File: src/rtl/uart_pkg.sv
// Shared UART definitions: byte width, default receive FIFO depth and byte type.
package uart_pkg;
    localparam int UART_DATA_W        = 8;
    localparam int UART_RX_FIFO_DEPTH = 16;

    typedef logic [UART_DATA_W-1:0] uart_byte_t;

    localparam uart_byte_t DROP_COUNT_MAX = 8'd255;
endpackage

File: src/rtl/sync_fifo.sv
// Generic single-clock first-word-fall-through FIFO with wrap-bit pointers and a
// registered occupancy counter. A push into a full FIFO is accepted only with a same-cycle pop.
module sync_fifo #(
    parameter int WIDTH = 8,
    parameter int DEPTH = 16,
    localparam int AW   = $clog2(DEPTH)
) (
    input  logic             clk,
    input  logic             rst,
    input  logic             wr_en,
    input  logic [WIDTH-1:0] wr_data,
    input  logic             rd_en,
    output logic [WIDTH-1:0] rd_data,
    output logic             full,
    output logic             empty,
    output logic [AW:0]      level
);
    localparam logic [AW:0] ONE = {{AW{1'b0}}, 1'b1};

    logic [AW:0]      wr_ptr_r;
    logic [AW:0]      rd_ptr_r;
    logic [AW:0]      level_r;
    logic [WIDTH-1:0] mem_r [DEPTH];
    logic             push_s;
    logic             pop_s;

    assign empty   = (wr_ptr_r == rd_ptr_r);
    assign full    = (wr_ptr_r[AW-1:0] == rd_ptr_r[AW-1:0]) && (wr_ptr_r[AW] != rd_ptr_r[AW]);
    assign pop_s   = rd_en && !empty;
    assign push_s  = wr_en && (!full || pop_s);
    assign rd_data = mem_r[rd_ptr_r[AW-1:0]];
    assign level   = level_r;

    // Pointer and occupancy state.
    always_ff @(posedge clk) begin
        if (rst) begin
            wr_ptr_r <= {(AW+1){1'b0}};
            rd_ptr_r <= {(AW+1){1'b0}};
            level_r  <= {(AW+1){1'b0}};
        end else begin
            if (push_s) begin
                wr_ptr_r <= wr_ptr_r + ONE;
            end
            if (pop_s) begin
                rd_ptr_r <= rd_ptr_r + ONE;
            end
            case ({push_s, pop_s})
                2'b10:   level_r <= level_r + ONE;
                2'b01:   level_r <= level_r - ONE;
                default: level_r <= level_r;
            endcase
        end
    end

    // Storage array; cleared on reset so the head reads as zero afterwards.
    always_ff @(posedge clk) begin
        if (rst) begin
            for (int i = 0; i < DEPTH; i++) begin
                mem_r[i] <= {WIDTH{1'b0}};
            end
        end else if (push_s) begin
            mem_r[wr_ptr_r[AW-1:0]] <= wr_data;
        end
    end
endmodule

File: src/rtl/uart_rx_fifo.sv
// Receive buffer behind the UART receiver: queues each rx_done byte and reports
// occupancy, almost-full and byte loss (sticky overflow plus saturating drop count).
module uart_rx_fifo
    import uart_pkg::*;
#(
    parameter int DEPTH       = UART_RX_FIFO_DEPTH,
    parameter int WIDTH       = UART_DATA_W,
    parameter int AFULL_LEVEL = 12,
    localparam int LW         = $clog2(DEPTH) + 1
) (
    input  logic             clk,
    input  logic             rst,
    input  logic [WIDTH-1:0] rx_data,
    input  logic             rx_done,
    output logic [WIDTH-1:0] m_data,
    output logic             m_valid,
    input  logic             m_ready,
    output logic [LW-1:0]    level,
    output logic             afull,
    output logic             overflow,
    output logic [7:0]       drop_count,
    input  logic             ovf_clear
);
    logic       full_s;
    logic       empty_s;
    logic       pop_s;
    logic       drop_s;
    logic       overflow_r;
    uart_byte_t drop_count_r;

    sync_fifo #(
        .WIDTH (WIDTH),
        .DEPTH (DEPTH)
    ) u_fifo (
        .clk     (clk),
        .rst     (rst),
        .wr_en   (rx_done),
        .wr_data (rx_data),
        .rd_en   (m_ready),
        .rd_data (m_data),
        .full    (full_s),
        .empty   (empty_s),
        .level   (level)
    );

    assign m_valid    = !empty_s;
    assign pop_s      = m_valid && m_ready;
    assign drop_s     = rx_done && full_s && !pop_s;
    assign afull      = (level >= LW'(AFULL_LEVEL));
    assign overflow   = overflow_r;
    assign drop_count = drop_count_r;

    // Loss accounting: a drop in the same cycle as a clear wins and restarts the count at one.
    always_ff @(posedge clk) begin
        if (rst) begin
            overflow_r   <= 1'b0;
            drop_count_r <= 8'd0;
        end else if (drop_s) begin
            overflow_r <= 1'b1;
            if (ovf_clear) begin
                drop_count_r <= 8'd1;
            end else if (drop_count_r != DROP_COUNT_MAX) begin
                drop_count_r <= drop_count_r + 8'd1;
            end else begin
                drop_count_r <= drop_count_r;
            end
        end else if (ovf_clear) begin
            overflow_r   <= 1'b0;
            drop_count_r <= 8'd0;
        end else begin
            overflow_r   <= overflow_r;
            drop_count_r <= drop_count_r;
        end
    end
endmodule

File: config.mk
export PLATFORM = ihp-sg13g2
export DESIGN_NAME = uart_rx_fifo
export DESIGN_NICKNAME = d
export VERILOG_FILES = /design/src/rtl/uart_pkg.sv /design/src/rtl/sync_fifo.sv /design/src/rtl/uart_rx_fifo.sv
export SDC_FILE = /design/constraint.sdc
export NUM_CORES = 1
export LEC_CHECK = 0
export BUFFER_PORTS_ARGS = -buffer_cell sg13g2_buf_2
export CAP_MARGIN = 20
export CORE_ASPECT_RATIO = 2
export CORE_MARGIN = 22
export CORE_UTILIZATION = 30
export DETAILED_ROUTE_END_ITERATION = 10
export GPL_ROUTABILITY_DRIVEN = 0
export PLACE_DENSITY_LB_ADDON = 0.3
export SLEW_MARGIN = 30
export SYNTH_ARGS = -nofsm -noshare
export SYNTH_HDL_FRONTEND = slang
export SYNTH_SLANG_ARGS = --single-unit
export TNS_END_PERCENT = 20
File: constraint.sdc
create_clock -name clk -period 3.3 [get_ports clk]
set_input_delay 0.66 -clock clk [delete_from_list [all_inputs] [get_ports clk]]
set_output_delay 0.66 -clock clk [all_outputs]
set_load 0.01 [all_outputs]
== Yosys cells after proc, flatten, opt, wreduce, memory -nomap -nowiden ==
Memory sizes are Yosys's and may differ from the RTL's. A register that Yosys moved wholly into a read port is not among the register bits.
Index checks and enable logic that the tools add are counted.
Storage, ports and cells
  register bits: 24
  latch bits: 0
  RAM bits: 128
  ROM bits: 0
  input port bits: 13
  output and inout bits: 24
  logic and storage cells: 49
  memories: 1
Cells by class
  add/sub/neg operators: 5
  multiply operators: 0
  div/mod/pow operators: 0
  $lt $le $gt $ge: 1
  equality and inequality tests: 6
  shifts and indexed selects: 0
  mux-type cells: 17
  bitwise logic cells: 0
  reductions and logical operators: 14
Memories
  u_fifo.mem_r: words 16, width 8, read ports 1, clocked after Yosys merged registers in 1, write ports 16, line sync_fifo.sv:23  | logic [WIDTH-1:0] mem_r [DEPTH];
Operators by type and width (count)
  8-bit two-way mux: 5
  5-bit by 1-bit adder with 5-bit output, second input constant: 3
  4-bit two-way mux: 3
  5-bit case mux with 2 select lines: 1
  8-bit by 1-bit adder with 8-bit output, second input constant: 1
  1-bit two-way mux: 8
  8-bit != test, second input constant: 1
  8-bit OR reduction: 1
  2-bit nonzero test: 3
  5-bit == test: 1
  5-bit by 4-bit greater-or-equal comparator with 1-bit output, second input constant: 1
  1-bit logical AND: 5
  5-bit by 1-bit subtractor with 5-bit output, second input constant: 1
  4-bit == test: 1
  1-bit zero test: 3
  2-bit by 1-bit == test with 1-bit output, second input constant: 1
  2-bit == test, second input constant: 1
  2-bit AND reduction: 1
  1-bit logical OR: 1
  1-bit != test: 1

== Logic depth before layout (Yosys ltp) ==
Gate-level depths: netlist of run 1.
  depth after elaboration: 10
  depth in mapped cells: 9
  mapped depth without buffers: 5

== Hierarchy ==
Synthesis of run 1 repeated with hierarchy kept, for this count alone.
Unflattened totals
  cell total of the unflattened synthesis: 790
  area, all modules: 15462.2 sq um
By module, submodules not included
  sync_fifo: times used 1, cells an instance 734, area an instance 14582.2 sq um, seq. area each 7201.4 sq um
  uart_rx_fifo: times used 1, cells an instance 56, area an instance 880.0 sq um, seq. area each 440.9 sq um

== Worst setup path after synthesis of run 1 ==
No wires, ideal clock.
  kind: flip-flop to output port
  start: register (tool-made name)
  end: output m_data[0]
  data arrival time: 1172 ps
  data required time: 2640 ps
  setup slack: 1468 ps
  stages on the path, launching flop included: 5
  buffers on the path: 2
  path through: dfrbpq_1 > buf_1 > buf_1 > mux4_1 > mux4_1
RTL lines
  end, declared: line uart_rx_fifo.sv:15  | output logic [WIDTH-1:0] m_data,

==> impl_summary.md, run 1 <==
Setup path
In this run the worst path has a maximum fanout of 8. The category of the most critical setup path is reg -> out. The worst reg2reg path endpoint is u_fifo.mem_r[14][5]$_SDFFCE_PN0P_. The worst setup path is captured at a primary output. STA puts the critical path data required time at ~2.6 ns. The register-to-register setup slack is approximately 1.4 ns.

The worst reg-to-reg path cell count is 6. The worst endpoint data arrival time is ~1.9 ns. The type of element launching the critical path is a flop. In this run the critical register-to-register path is launched from u_fifo.wr_ptr_r[2]$_SDFFE_PP0P_.

Global routing
The first-pass GRT wire length is ~46000 um. The largest net degree at the start of global routing is 17. After global routing the overflow that remains totals 0.

For this run, global-route usage on Metal4 was measured as less than 1%. The number of global-route vias before repair is roughly 6000. The number of antenna violations at the first check in global routing is 0. The global-route track usage on Metal2 is 16.38%.

In this run the most used layer during global routing was Metal2. Global routing consumed, on the Metal3 layer, 7.517% of the routing resources. The global router's overall resource usage is under 10%.

Route
The number of vias per cell is between 6 and 7. The post-detailed-routing wire length is 30820 um. The post-detailed-route count of antenna-violating nets is 0. Dividing the detail-routed wire length by the instance count gives between 30 and 40 um.

The initial detailed-routing violation count is between 300 and 400. The routed layout has approximately 6000 vias. The post-detailed-route DRC marker count is 0. The pre-antenna-repair detailed-routing pass consisted of 4 iterations.

Power
The total internal power is about 4900 uW. The portion of total power attributed to sequential cells is 44.6%. The switching portion of total power is 16.62%.

In this run the power spent charging and discharging nets is 983.9 uW. The worst-case IR drop observed on VDD is 0.003567 V. The cell area power density is between 300 and 400 mW/mm^2. Combinational logic burns between 5 and 6% of the power. The clock network accounts for about half of the total power.

The leakage component of the power is 2.045 uW.

Synth
Sorting the synthesized cells by area gives the leading types as sg13g2_dfrbpq_1, sg13g2_mux2_1, sg13g2_mux4_1, sg13g2_nor2b_1, sg13g2_a21oi_1. The number of unique standard cell types used by synthesis is 33. For this run, the number of Yosys warnings is 1. The average instance in the mapped netlist occupies about 21 um^2. In this run, synthesis produced a sequential element count of ~160. The portion of synthesized cell area occupied by the leading cell type is about half. The library cell occupying the most area in the post-synthesis netlist is sg13g2_dfrbpq_1. The number of cells produced by synthesis is between 700 and 800. The share of the Yosys chip area taken by registers is between 50% and 60%. The cell area after technology mapping is 0.01500 mm^2.

Clock network
In this run the deepest clock path goes through 3 buffers. Clock-pin slew was measured on the worst setup and hold paths at 0.02 ns. In this run the post-CTS setup repair buffer count came out at 0.

The H-tree depth is 5. In this run, CTS created clock tree buffers numbering 49. For this design, the sink count on the clock tree is 156. Gates resized during post-CTS repair numbered 0. In this run, post-CTS hold repair placed 0 buffers. At the later pin of the worst-skew pair, clock insertion delay measures 0.30 ns.

TritonCTS built the clock tree. The tree is rooted in a sg13g2_buf_16.

Run
Across the run, the number of max-cap violations was 0.

Floorplanning
The floorplan step defined a die boundary enclosing roughly 0.073 mm^2. The placeable core region is 0.04955 mm^2. The initial utilization of the core area, before any placement, comes to between 30 and 40%. In this run the core area contains just over 80 standard-cell rows.

The die boundary height is about 360 um. The floorplan step set the die width to around 200 um. The number of tap cells added at floorplan is 0.

The number of placed I/O pins is 37.

Timing
In this run the tightest slew margin relative to its limit is around three quarters. The setup total negative slack is 0 ns. The final hold violation count is 0. The number of max-fanout violations in the final report is 1. Setup repair after global routing left no endpoint under its margin. Static timing analysis puts the maximum clock frequency at between 300 and 400 MHz. The number of max-slew violations in the final report is 0. The time the final worst path needs with I/O delays and setup is 2.509 ns. For the pin with the worst max-slew slack, the measured transition is 0.5959 ns. Setup violations remaining at the end of the flow were counted as 0.

The final critical path takes up between 70% and 80% of the cycle. For the final database, setup skew stands at about 0.0096 ns.

Layout
For this run, the number of standard cells in the final layout without fillers is between 900 and 1000. In the final layout, the share of cells above drive strength 1 is 9.430%. 0 antenna diodes ended up in the layout. The layout net count is 976. With fillers left out, the area of the finished cells amounts to 0.01852 mm^2. The area added between synthesis and finish is 23.51%.

Once layout is complete, the utilization of the core stands at a little under two fifths.

Placed design
The cell area after placement is between 0.015 and 0.02 mm^2. The final HPWL from detailed placement is between 20000 and 25000 um. During placement, the flow inserted port buffers numbering 36. The number of placed instances, taps included is 912.

Worst hold path
The worst hold path terminates at u_fifo.mem_r[3][6]$_SDFFCE_PN0P_. In this run the worst hold path is classified as reg -> reg. Counting instances, the worst hold path has a depth of 2.

The critical hold path startpoint is u_fifo.mem_r[3][6]$_SDFFCE_PN0P_.

Status
The flow ran to the end, but the final reports show violations. The checks that failed: fanout limit.
-- worst max path at each step --
stage | start | end | slack (ns) | depth (start not counted)
finish | flop | m_data[0] | 0.79 | 5
CTS | flop | m_data[0] | 0.71 | 5
global route | flop | m_data[0] | 0.61 | 5
detailed placement | flop | m_data[0] | 1.05 | 5
global placement | m_ready | u_fifo.mem_r[14][7]$_SDFFCE_PN0P_ | 1.06 | 7
floorplan | flop | m_data[0] | 1.47 | 4
-- kinds of logic (layout without fill, tap and decap cells) --
kind of cell    after synthesis  after routing  synth area share, %
xor+xnor                     15             15                1.452
compound gates               84             84                5.238
buf+inv                      90            180                5.529
mux                         144            144                22.74
flops                       156            156                50.96
simple gates                230            230                14.03
other cells                   1            156              0.04839
-- through the flow --
stage	hold WS [ns]	power [uW]	setup slack, ns
global placement	0.2962	3011	1.059
finish	0.3060	5921	0.7907
CTS	0.3070	5947	0.7100
detailed placement	0.3014	3012	1.048
global route	0.3233	6063	0.6069
floorplan	0.2830	2918	1.468
-- cells in the mapped netlist (all sizes together) --
| master | number |
|---|---|
| xor2 | 1 |
| nand4 | 7 |
| buf | 78 |
| nand3 | 33 |
| a221oi | 1 |
| mux4 | 40 |
| nor2 | 25 |
| xnor2 | 14 |
| nor2b | 102 |
| nand2b | 10 |
| inv | 12 |
| nand2 | 22 |
| a22oi | 3 |
| a21oi | 42 |
| a21o | 2 |
| nor4 | 10 |
| and2 | 2 |
| or4 | 4 |
| o21ai | 36 |
| mux2 | 104 |
| dfrbpq | 156 |
| and4 | 4 |
| or3 | 5 |
| and3 | 1 |
| or2 | 2 |
| tiehi | 1 |
| nor3 | 3 |
-- power groups by stage --
stage	combinational, uW	sequential [uW]	clock (uW)
floorplan	272	2650	0
global placement	352	2660	0
detailed placement	353	2660	0
CTS	356	2640	2950
global route	385	2640	3030
finish	351	2640	2930
-- metal layers --
metal   up-vias  routed length [um]
Metal1     3047                   -
Metal2     2752               19040
Metal3       76               11350
Metal4        0                 427
Metal5        -                   0
-- critical path, stage by stage, from the launching register on --
cell and delay, ns:
sg13g2_dfrbpq_1 0.36, sg13g2_buf_8 0.18, sg13g2_buf_1 0.36, sg13g2_mux4_1 0.34, sg13g2_mux4_1 0.20, sg13g2_buf_2 0.10
-- sequential cells by signal, summed over array words and instances, names as in the netlist, named ones only --
| name | cells |
|---|---|
| drop_count | 8 |
| u_fifo.level | 5 |
| overflow | 1 |
| u_fifo.mem_r | 128 |
| u_fifo.wr_ptr_r | 5 |
| u_fifo.rd_ptr_r | 5 |
-- final cells by class --
cell class,instances,area (um^2)
timing repair buffer,115,919.9
inverter,12,65.32
sequential,156,7642
fill,3081,31020
multi-input combinational,473,6519
tie,156,1132
clock inverter,4,21.77
clock buffer,49,2223
-- layout by cell type (no fill, tap or decap), types with 3 or more instances in the layout --
| cell | Yosys | layout |
|---|---|---|
| sg13g2_nor2_1 | 24 | 24 |
| sg13g2_a21oi_1 | 41 | 41 |
| sg13g2_tiehi | 1 | 156 |
| sg13g2_or3_1 | 5 | 5 |
| sg13g2_xnor2_1 | 14 | 14 |
| sg13g2_dfrbpq_1 | 156 | 156 |
| sg13g2_mux4_1 | 40 | 40 |
| sg13g2_or4_1 | 4 | 4 |
| sg13g2_inv_1 | 12 | 16 |
| sg13g2_buf_16 | 0 | 49 |
| sg13g2_mux2_1 | 104 | 104 |
| sg13g2_buf_1 | 51 | 76 |
| sg13g2_a22oi_1 | 3 | 3 |
| sg13g2_o21ai_1 | 36 | 36 |
| sg13g2_nor2b_1 | 102 | 102 |
| sg13g2_buf_2 | 8 | 38 |
| sg13g2_and4_1 | 4 | 4 |
| sg13g2_nand2b_1 | 10 | 10 |
| sg13g2_nor4_1 | 10 | 10 |
| sg13g2_nand3_1 | 33 | 33 |
| sg13g2_nand4_1 | 7 | 7 |
| sg13g2_nand2_1 | 21 | 21 |
| sg13g2_nor3_1 | 3 | 3 |
No activity file was read; power rests on OpenSTA's default activity.
==> inputs of run 2 (changes only) <==
==> constraint.sdc (replaced) <==
create_clock -name clk -period 2.5 [get_ports clk]
set_input_delay 0.5 -clock clk [delete_from_list [all_inputs] [get_ports clk]]
set_output_delay 0.5 -clock clk [all_outputs]
set_load 0.01 [all_outputs]
==> run 2 against run 1 <==
  * Worst setup slack got worse by 0.47 ns
  * The run still ends with fanout limit unresolved
  * Sequential cell count is the same
  * Critical path type unchanged
  * Total power rose by 33%
  * Clock power is 32% higher
  * Largest power group unchanged
  * Utilization up 0.16 points
  * Non-clock buffer count is 8 higher
  * Combinational power grew 36%
  * Clock-buffer cell count is the same
==> impl_summary.md, run 2 (synthesized netlist as in run 1, its figures left out) <==
Timing
The number of max-slew violations in the final report is 0. The time the final worst path needs with I/O delays and setup is roughly 2.2 ns. The final hold violation count is 0. In the finished design, the share of the clock period the worst path needs comes to approximately 87%. The slew at the pin closest to its max-slew limit is between 0.9 and 1 ns. Setup violations remaining at the end of the flow were counted as 0. The tightest hold path in the finished design has a slack of 0.3037 ns.

Adding up every negative setup slack in the final design gives 0 ns. In the post-route analysis, the smallest setup slack over all paths is 0.3199 ns. Setup repair after global routing left no endpoint under its margin. The number of max-fanout violations in the final report is 1. The clock skew is approximately 0.0059 ns. The top achievable clock speed is approximately 460 MHz. The max-slew headroom at the worst pin is a little under two thirds.

Setup path
The endpoint identified for the worst register-to-register timing path is u_fifo.mem_r[5][5]$_SDFFCE_PN0P_. The worst setup path is launched from a flop. The startpoint identified for the worst register-to-register timing path is u_fifo.wr_ptr_r[4]$_SDFFE_PP0P_. For this design, the slowest cell found on the critical path is sg13g2_buf_1. The cell that appears most often on the critical path is sg13g2_mux4_1. The category of the most critical setup path is reg -> out. The register-to-register setup slack is 0.56 ns. The top fanout value on the critical path is 7. The end point of the critical path is m_data[7].

The delay of the slowest critical-path stage is between 0.3 and 0.4 ns. The worst reg-to-reg path cell count is 6. The signal on the critical path passes through buf_1, mux4_1, mux4_1, buf_2.

STA classifies the critical path endpoint as a primary output. Data arrives at the worst endpoint at 1.68 ns. For the worst setup path, the data required time is roughly 2.0 ns.

Floorplanning
Once the floorplan was initialized, standard cells occupied ~30% of the core. Measured along the y axis, the die boundary spans between 300 and 400 um. For this design the top-level I/O count stands at 37. The number of tap cells added at floorplan is 0. The floorplan step defined a die boundary enclosing ~0.073 mm^2. In this run the core area contains a little over 80 standard-cell rows. The region available for standard cell placement spans around 0.05 mm^2. The width of the die is a little over 200 um.

Route
The post-detailed-route count of antenna-violating nets is 0. The total via count after detailed routing is about 5900. The number of iterations in the first detailed-routing pass is 4. The post-detailed-routing wire length is roughly 32000 um. In this run, the number of DRC markers left after iteration 0 of detailed routing was about 370.

The average wire per cell in the routed design is 32.82 um. The post-detailed-route DRC marker count is 0. The number of vias per cell is roughly 6.1.

Layout
u_fifo.mem_r holds more flip-flops than any other register. The final standard cell area without fillers is 0.01860 mm^2. In the layout the commonest cells are sg13g2_dfrbpq_1, sg13g2_tiehi, sg13g2_mux2_1. The finished layout holds 973 standard cells, fillers aside.

The ratio of cells with drive above 1 in the final layout is 10.28%. The final layout contains approximately 980 nets. The number of antenna diodes in the final layout is 0. The register with the most flip-flops in the layout has between 100 and 150 of them. The area added between synthesis and finish is 24.04%.

Power
Summed over all nets, the switching power comes to 1325 uW. The total internal power is ~6500 uW. The combinational power share is 6.1%. Registers are responsible for 44.4% of the overall power. The peak supply drop is ~0.0026 V.

The clock network is responsible for 49.5% of the overall power. The switching portion of total power is 16.89%. The cell area power density is 421.8 mW/mm^2. The leakage component of the power is ~2.0 uW.

Placed design
The placed instances occupy a cell area of around 0.016 mm^2. After detailed placement, the design holds a cell count of roughly 900. Before CTS, the worst setup slack after placement is 0.02566 ns. In this run the tool buffered the top-level ports with 36 buffer cells.

The final HPWL from detailed placement is between 20000 and 25000 um.

Clock network
Counting the buffers created by CTS gives 49. The post-cts resize count is 0. In this run the post-CTS setup repair buffer count came out at 0. The clock latency reported for the late side of the worst-skew pair is 0.29 ns. The number of clock sinks is roughly 160. Clock-pin slew was measured on the worst setup and hold paths at approximately 0.02 ns. After clock tree synthesis, the flow added hold-fix buffers numbering 0. The largest buffer count on any clock path is 3. The CTS tree is built. The clock root buffer master is sg13g2_buf_16. The clock tree synthesis step divided the H-tree into 5 levels.

Global routing
For this run the aggregate overflow at the end of global routing stands at 0. Entering global routing, the biggest net connects 17 pins. The global router's overall resource usage is 5.963%. The number of global-route vias before repair is 5994. The first global-routing pass estimated roughly 47000 um of wire. The number of antenna violations at the first check in global routing is 0.

Worst hold path
The startpoint identified for the worst hold timing path is overflow$_SDFFE_PP0P_. The path class of the tightest hold or removal check is reg -> reg.

Status
The checks that failed: fanout limit. The run finished, with violations left.

Run
Across the run, the number of max-cap violations was 0.
==> run 2: metal layers <==
metal	up-vias	wire length [um]	track usage [%]
Metal5	-	14	0
Metal4	4	835	0.3304
Metal2	2771	19880	17.43
Metal3	112	11200	7.307
Metal1	3057	-	-
==> run 2: critical path, delay by kind of cell, from the launching register on <==
kind | cells | cell delay (ns)
buffers and inverters | 2 | 0.48
flip-flops | 1 | 0.34
multiplexers | 2 | 0.56
==> run 2: worst min-delay path by stage <==
stage                                   endpoint  slack (ns)  cells past startpoint
5_1_grt         u_fifo.mem_r[3][3]$_SDFFCE_PN0P_        0.32                      2
2_1_floorplan  u_fifo.mem_r[15][0]$_SDFFCE_PN0P_        0.28                      2
3_3_place_gp               overflow$_SDFFE_PP0P_        0.29                      2
4_1_cts         u_fifo.mem_r[3][3]$_SDFFCE_PN0P_        0.31                      2
3_5_place_dp    u_fifo.mem_r[3][3]$_SDFFCE_PN0P_        0.30                      2
6_report                   overflow$_SDFFE_PP0P_        0.30                      2
==> run 2: per-stage QoR <==
step / utilization, % / total power (uW)
6_report: 37.55 / 7847
5_1_grt: 37.55 / 8044
3_5_place_dp: 33.00 / 3988
4_1_cts: 37.53 / 7876
2_1_floorplan: - / 3852
3_3_place_gp: 33.00 / 3989
==> run 2: cell type report <==
type                            instances  area (um^2)
Sequential cell                       156         7642
Clock buffer                           49         2223
Inverter                               12        65.32
Fill cell                            3099        30940
Clock inverter                          4        21.77
Multi-Input combinational cell        473         6530
Tie cell                              156         1132
Timing Repair Buffer                  123        988.8
==> run 2: power by group through the flow <==
stage	logic, uW	registers [uW]	clock network [uW]
5_1_grt	523	3490	4030
4_1_cts	480	3490	3910
3_5_place_dp	478	3510	0
2_1_floorplan	359	3490	0
3_3_place_gp	480	3510	0
6_report	476	3490	3880
==> inputs of run 3 (changes only) <==
--- a/config.mk
+++ b/config.mk
@@ -5,6 +5,7 @@
 export SDC_FILE = /design/constraint.sdc
 export NUM_CORES = 1
 export LEC_CHECK = 0
+export ABC_AREA = 1
 export BUFFER_PORTS_ARGS = -buffer_cell sg13g2_buf_2
 export CAP_MARGIN = 20
 export CORE_ASPECT_RATIO = 2
==> run 3 against run 2 <==
  * The flow still finishes with violations (fanout limit)
  * Clock skew grew 0.0067 ns
  * Cell count grew 18%
  * First-iteration DRC count grew 32%
  * Die area shrank 6.2%
  * Sequential share of layout area grew 2.4 points
  * Design area shrank 5.6%
  * Critical path type unchanged
  * Largest cell class unchanged
==> impl_summary.md, run 3 <==
Synth
Summed over all instances, the cell type with the most area after synthesis is sg13g2_dfrbpq_1. Counting instances in the post-synthesis netlist gives the leading cell types as sg13g2_o21ai_1, sg13g2_nand2_1, sg13g2_dfrbpq_1. The synthesized netlist contains 26 unique library cells. For this run, the leading register cell type out of synthesis is sg13g2_dfrbpq_1.

Synthesis produced a netlist whose cell count is 890. By area the synthesized netlist is led by sg13g2_dfrbpq_1, sg13g2_o21ai_1, sg13g2_nand2_1, sg13g2_a21oi_1, sg13g2_nand3_1. In the post-synthesis netlist, the cell with the most instances is sg13g2_o21ai_1. The number of warnings reported in the yosys synthesis log is 1. Each instance of the synthesized netlist takes up on average ~16 um^2.

For this run, the register share of the synthesized area comes to around 55%. The flop and latch count out of synthesis is approximately 160. The cell area after technology mapping is roughly 0.014 mm^2. The portion of synthesized cell area occupied by the leading cell type is a little under three fifths.

Setup path
Data arrives at the worst endpoint at between 1.5 and 2 ns. STA classifies the critical path endpoint as a primary output. The worst reg2reg path endpoint is u_fifo.mem_r[8][6]$_SDFFCE_PN0P_. The type of element launching the critical path is a flop. For the worst flop-to-flop path, the logic depth is 11. The register-to-register setup slack is slightly above 0.8 ns. The top fanout value on the critical path is 8. The critical path in this run is classified as reg -> out. The startpoint identified for the worst register-to-register timing path is u_fifo.wr_ptr_r[1]$_SDFFE_PP0P_. At the worst endpoint, the required time is around 2 ns.

Timing
At the pin with the least slew margin, the transition time is ~0.6 ns. Based on the critical path, the design can be clocked at up to around 440 MHz. The setup total negative slack is 0 ns.

Measured against its own limit, the worst slew margin works out to between 70 and 80%. The clock skew is about 0.013 ns. The final setup violation count is 0. The number of max-slew violations in the final report is 0. After layout, the worst path uses approximately nine tenths of the clock period. The routed design could run at a clock period as short as between 2 and 2.5 ns. The final hold violation count is 0. Setup repair after global routing left no endpoint under its margin. The number of max-fanout violations in the final report is 1.

Power
The peak supply drop is about 0.0060 V. The leakage component of the power is 1.856 uW. For this design the ratio of total power to cell area is 437.3 mW/mm^2.

Worst hold path
The critical hold path startpoint is u_fifo.mem_r[0][4]$_SDFFCE_PN0P_. The hold-critical path depth is 2. The end point of the worst hold path is u_fifo.mem_r[0][4]$_SDFFCE_PN0P_. The min-delay analysis places its worst path in the category reg -> reg.

Route
The initial detailed-routing violation count is 486. The number of vias per cell is around 6.0. Wires add up to between 30000 and 40000 um. In the routed design, unresolved DRC markers number 0.

The post-detailed-route count of antenna-violating nets is 0. The number of iterations in the first detailed-routing pass is 5. The Metal3 wirelength from detailed routing is about 12000 um. The total via count after detailed routing is 6807.

Wire segments on Metal4 add up to between 1500 and 2000 um in the final route. The average wire per cell in the routed design is 29.32 um. The Metal2 wire length is between 15000 and 20000 um.

Floorplanning
The initial utilization of the core area, before any placement, comes to a little under a third. 37 I/O pins were placed. The number of tap cells added at floorplan is 0. The total number of placement rows is 80.

In this run the vertical extent of the chip is 348.2 um. The width of the die is 196.1 um. The placeable core region is approximately 0.046 mm^2. The die covers roughly 0.07 mm^2.

Layout
The share of the core filled with cells in the final layout is between 30% and 40%. The area added between synthesis and finish is 26.53%. The diode insertion count for antenna repair is 0.

The top cell types in the final layout, fill and taps aside, are sg13g2_o21ai_1, sg13g2_nand2_1, sg13g2_dfrbpq_1, sg13g2_tiehi, sg13g2_inv_1. The layout net count is approximately 1200. The number of cells in the finished layout apart from fillers is roughly 1100. In the final layout, the share of cells above drive strength 1 is about an eighth. The leading cell type in the layout, fill and taps excluded is sg13g2_o21ai_1. The top register by number of flip-flops is u_fifo.mem_r. The register with the most flip-flops in the layout has 128 of them.

Global routing
The total overflow left after global routing is 0. The number of global-route vias before repair was around 6600. The number of antenna violations at the first check in global routing came to 0. Across every metal layer, demand over resource in global routing totals 6.687%. The largest net degree at the start of global routing is 17.

The first-pass GRT wire length is 49480 um.

Clock network
The quantity of hold-fixing buffers added after cts is 0. The clock edge transition at the registers on the reported setup and hold paths is about 0.020 ns. No sink is reached through more buffers than the 3 on the longest clock path.

The clock latency reported for the late side of the worst-skew pair is slightly below 0.3 ns. The buffer count from post-CTS setup fixing is 0. The total CTS buffers is 49. The clock root buffer master is sg13g2_buf_16. The H-tree depth is 5. The CTS tree is built.

The tree built by TritonCTS fans out to between 150 and 200 sinks.

Placed design
In this run the tool buffered the top-level ports with 36 buffer cells. Including well taps, the total number of placed cells is approximately 1100. The HPWL after detailed placement is 26140 um.

Run
Across the run, the number of max-cap violations was 0.

Status
The run finished, with violations left. The final reports fail on fanout limit.
## run 3: cell count changes after synthesis, moves of 10 or more
cell            previous run  this run
sg13g2_nand2_1            21       171
sg13g2_a21oi_1            41        61
sg13g2_o21ai_1            36       188
sg13g2_inv_1              12        79
sg13g2_nand2_2             1        22
sg13g2_a21oi_2             1        16
sg13g2_buf_4              14         3
sg13g2_mux2_1            104         0
sg13g2_buf_1              51        39
sg13g2_nor3_1              3        14
sg13g2_nor2b_1           102         4
sg13g2_mux4_1             40         0
sg13g2_nor4_1             10         0
sg13g2_nand3_1            33        54
## run 3: per-stage QoR
| stage | instance area (um^2) | hold WS [ns] | setup slack [ns] | power [uW] |
|---|---|---|---|---|
| after floorplan | 15010 | 0.2657 | 1.083 | 3706 |
| after global placement | 15320 | 0.2771 | 0.4553 | 3840 |
| after detailed placement | 15320 | 0.2796 | 0.4769 | 3841 |
| after CTS | 17560 | 0.2862 | 0.1392 | 7705 |
| after global routing | 17570 | 0.2982 | 0.01693 | 7864 |
| final | 17570 | 0.2851 | 0.2032 | 7681 |
## run 3: final cells by class
| class | count | area [um^2] |
|---|---|---|
| Tie cell | 156 | 1132 |
| Fill cell | 2934 | 28300 |
| Sequential cell | 156 | 7642 |
| Timing Repair Buffer | 93 | 743.9 |
| Inverter | 82 | 451.8 |
| Clock inverter | 4 | 21.77 |
| Clock buffer | 49 | 2223 |
| Multi-Input combinational cell | 604 | 5352 |
## run 3: timing repair
action / 4_1_cts / 5_1_grt
resized for setup: 0 / 2
setup endpoints to repair: 0 / 1
endpoints found under the hold margin: 0 / 0
## run 3: worst max-delay path by stage
stage / startpoint / endpoint / slack, ns / cells past startpoint
2_1_floorplan: flop / m_data[7] / 1.08 / 7
3_3_place_gp: flop / m_data[6] / 0.46 / 7
3_5_place_dp: flop / m_data[6] / 0.48 / 7
4_1_cts: flop / m_data[6] / 0.14 / 7
5_1_grt: flop / m_data[6] / 0.02 / 7
6_report: flop / m_data[5] / 0.20 / 8
## run 3: critical path, cell delays in order, from the launching register on
cell and delay, ns:
sg13g2_dfrbpq_1 0.24, sg13g2_inv_1 0.23, sg13g2_buf_1 0.18, sg13g2_buf_1 0.16, sg13g2_a21oi_1 0.09, sg13g2_a21oi_1 0.14
sg13g2_a22oi_1 0.18, sg13g2_o21ai_1 0.15, sg13g2_buf_2 0.12
## run 3: logic make-up after synthesis
group	Yosys count	synth area share (%)
buf+inv	129	6.351
compound gates	274	18.74
simple gates	322	18.98
xor+xnor	8	0.8364
other cells	1	0.05227
flops	156	55.05
## run 3: power breakdown
part / total [uW] / internal [uW] / switching, uW
sequential: 3470 / 3440 / 25.0
combinational: 353 / 102 / 251
clock: 3860 / 2840 / 1020
## run 3: metal layers
metal   part of all wire [%]  GRT usage [%]  vias to the layer above
Metal1                     -              -                     3430
Metal3                    35          8.297                      205
Metal2                    59          19.38                     3166
Metal5                  0.11              0                        -
Metal4                   5.6         0.4081                        6
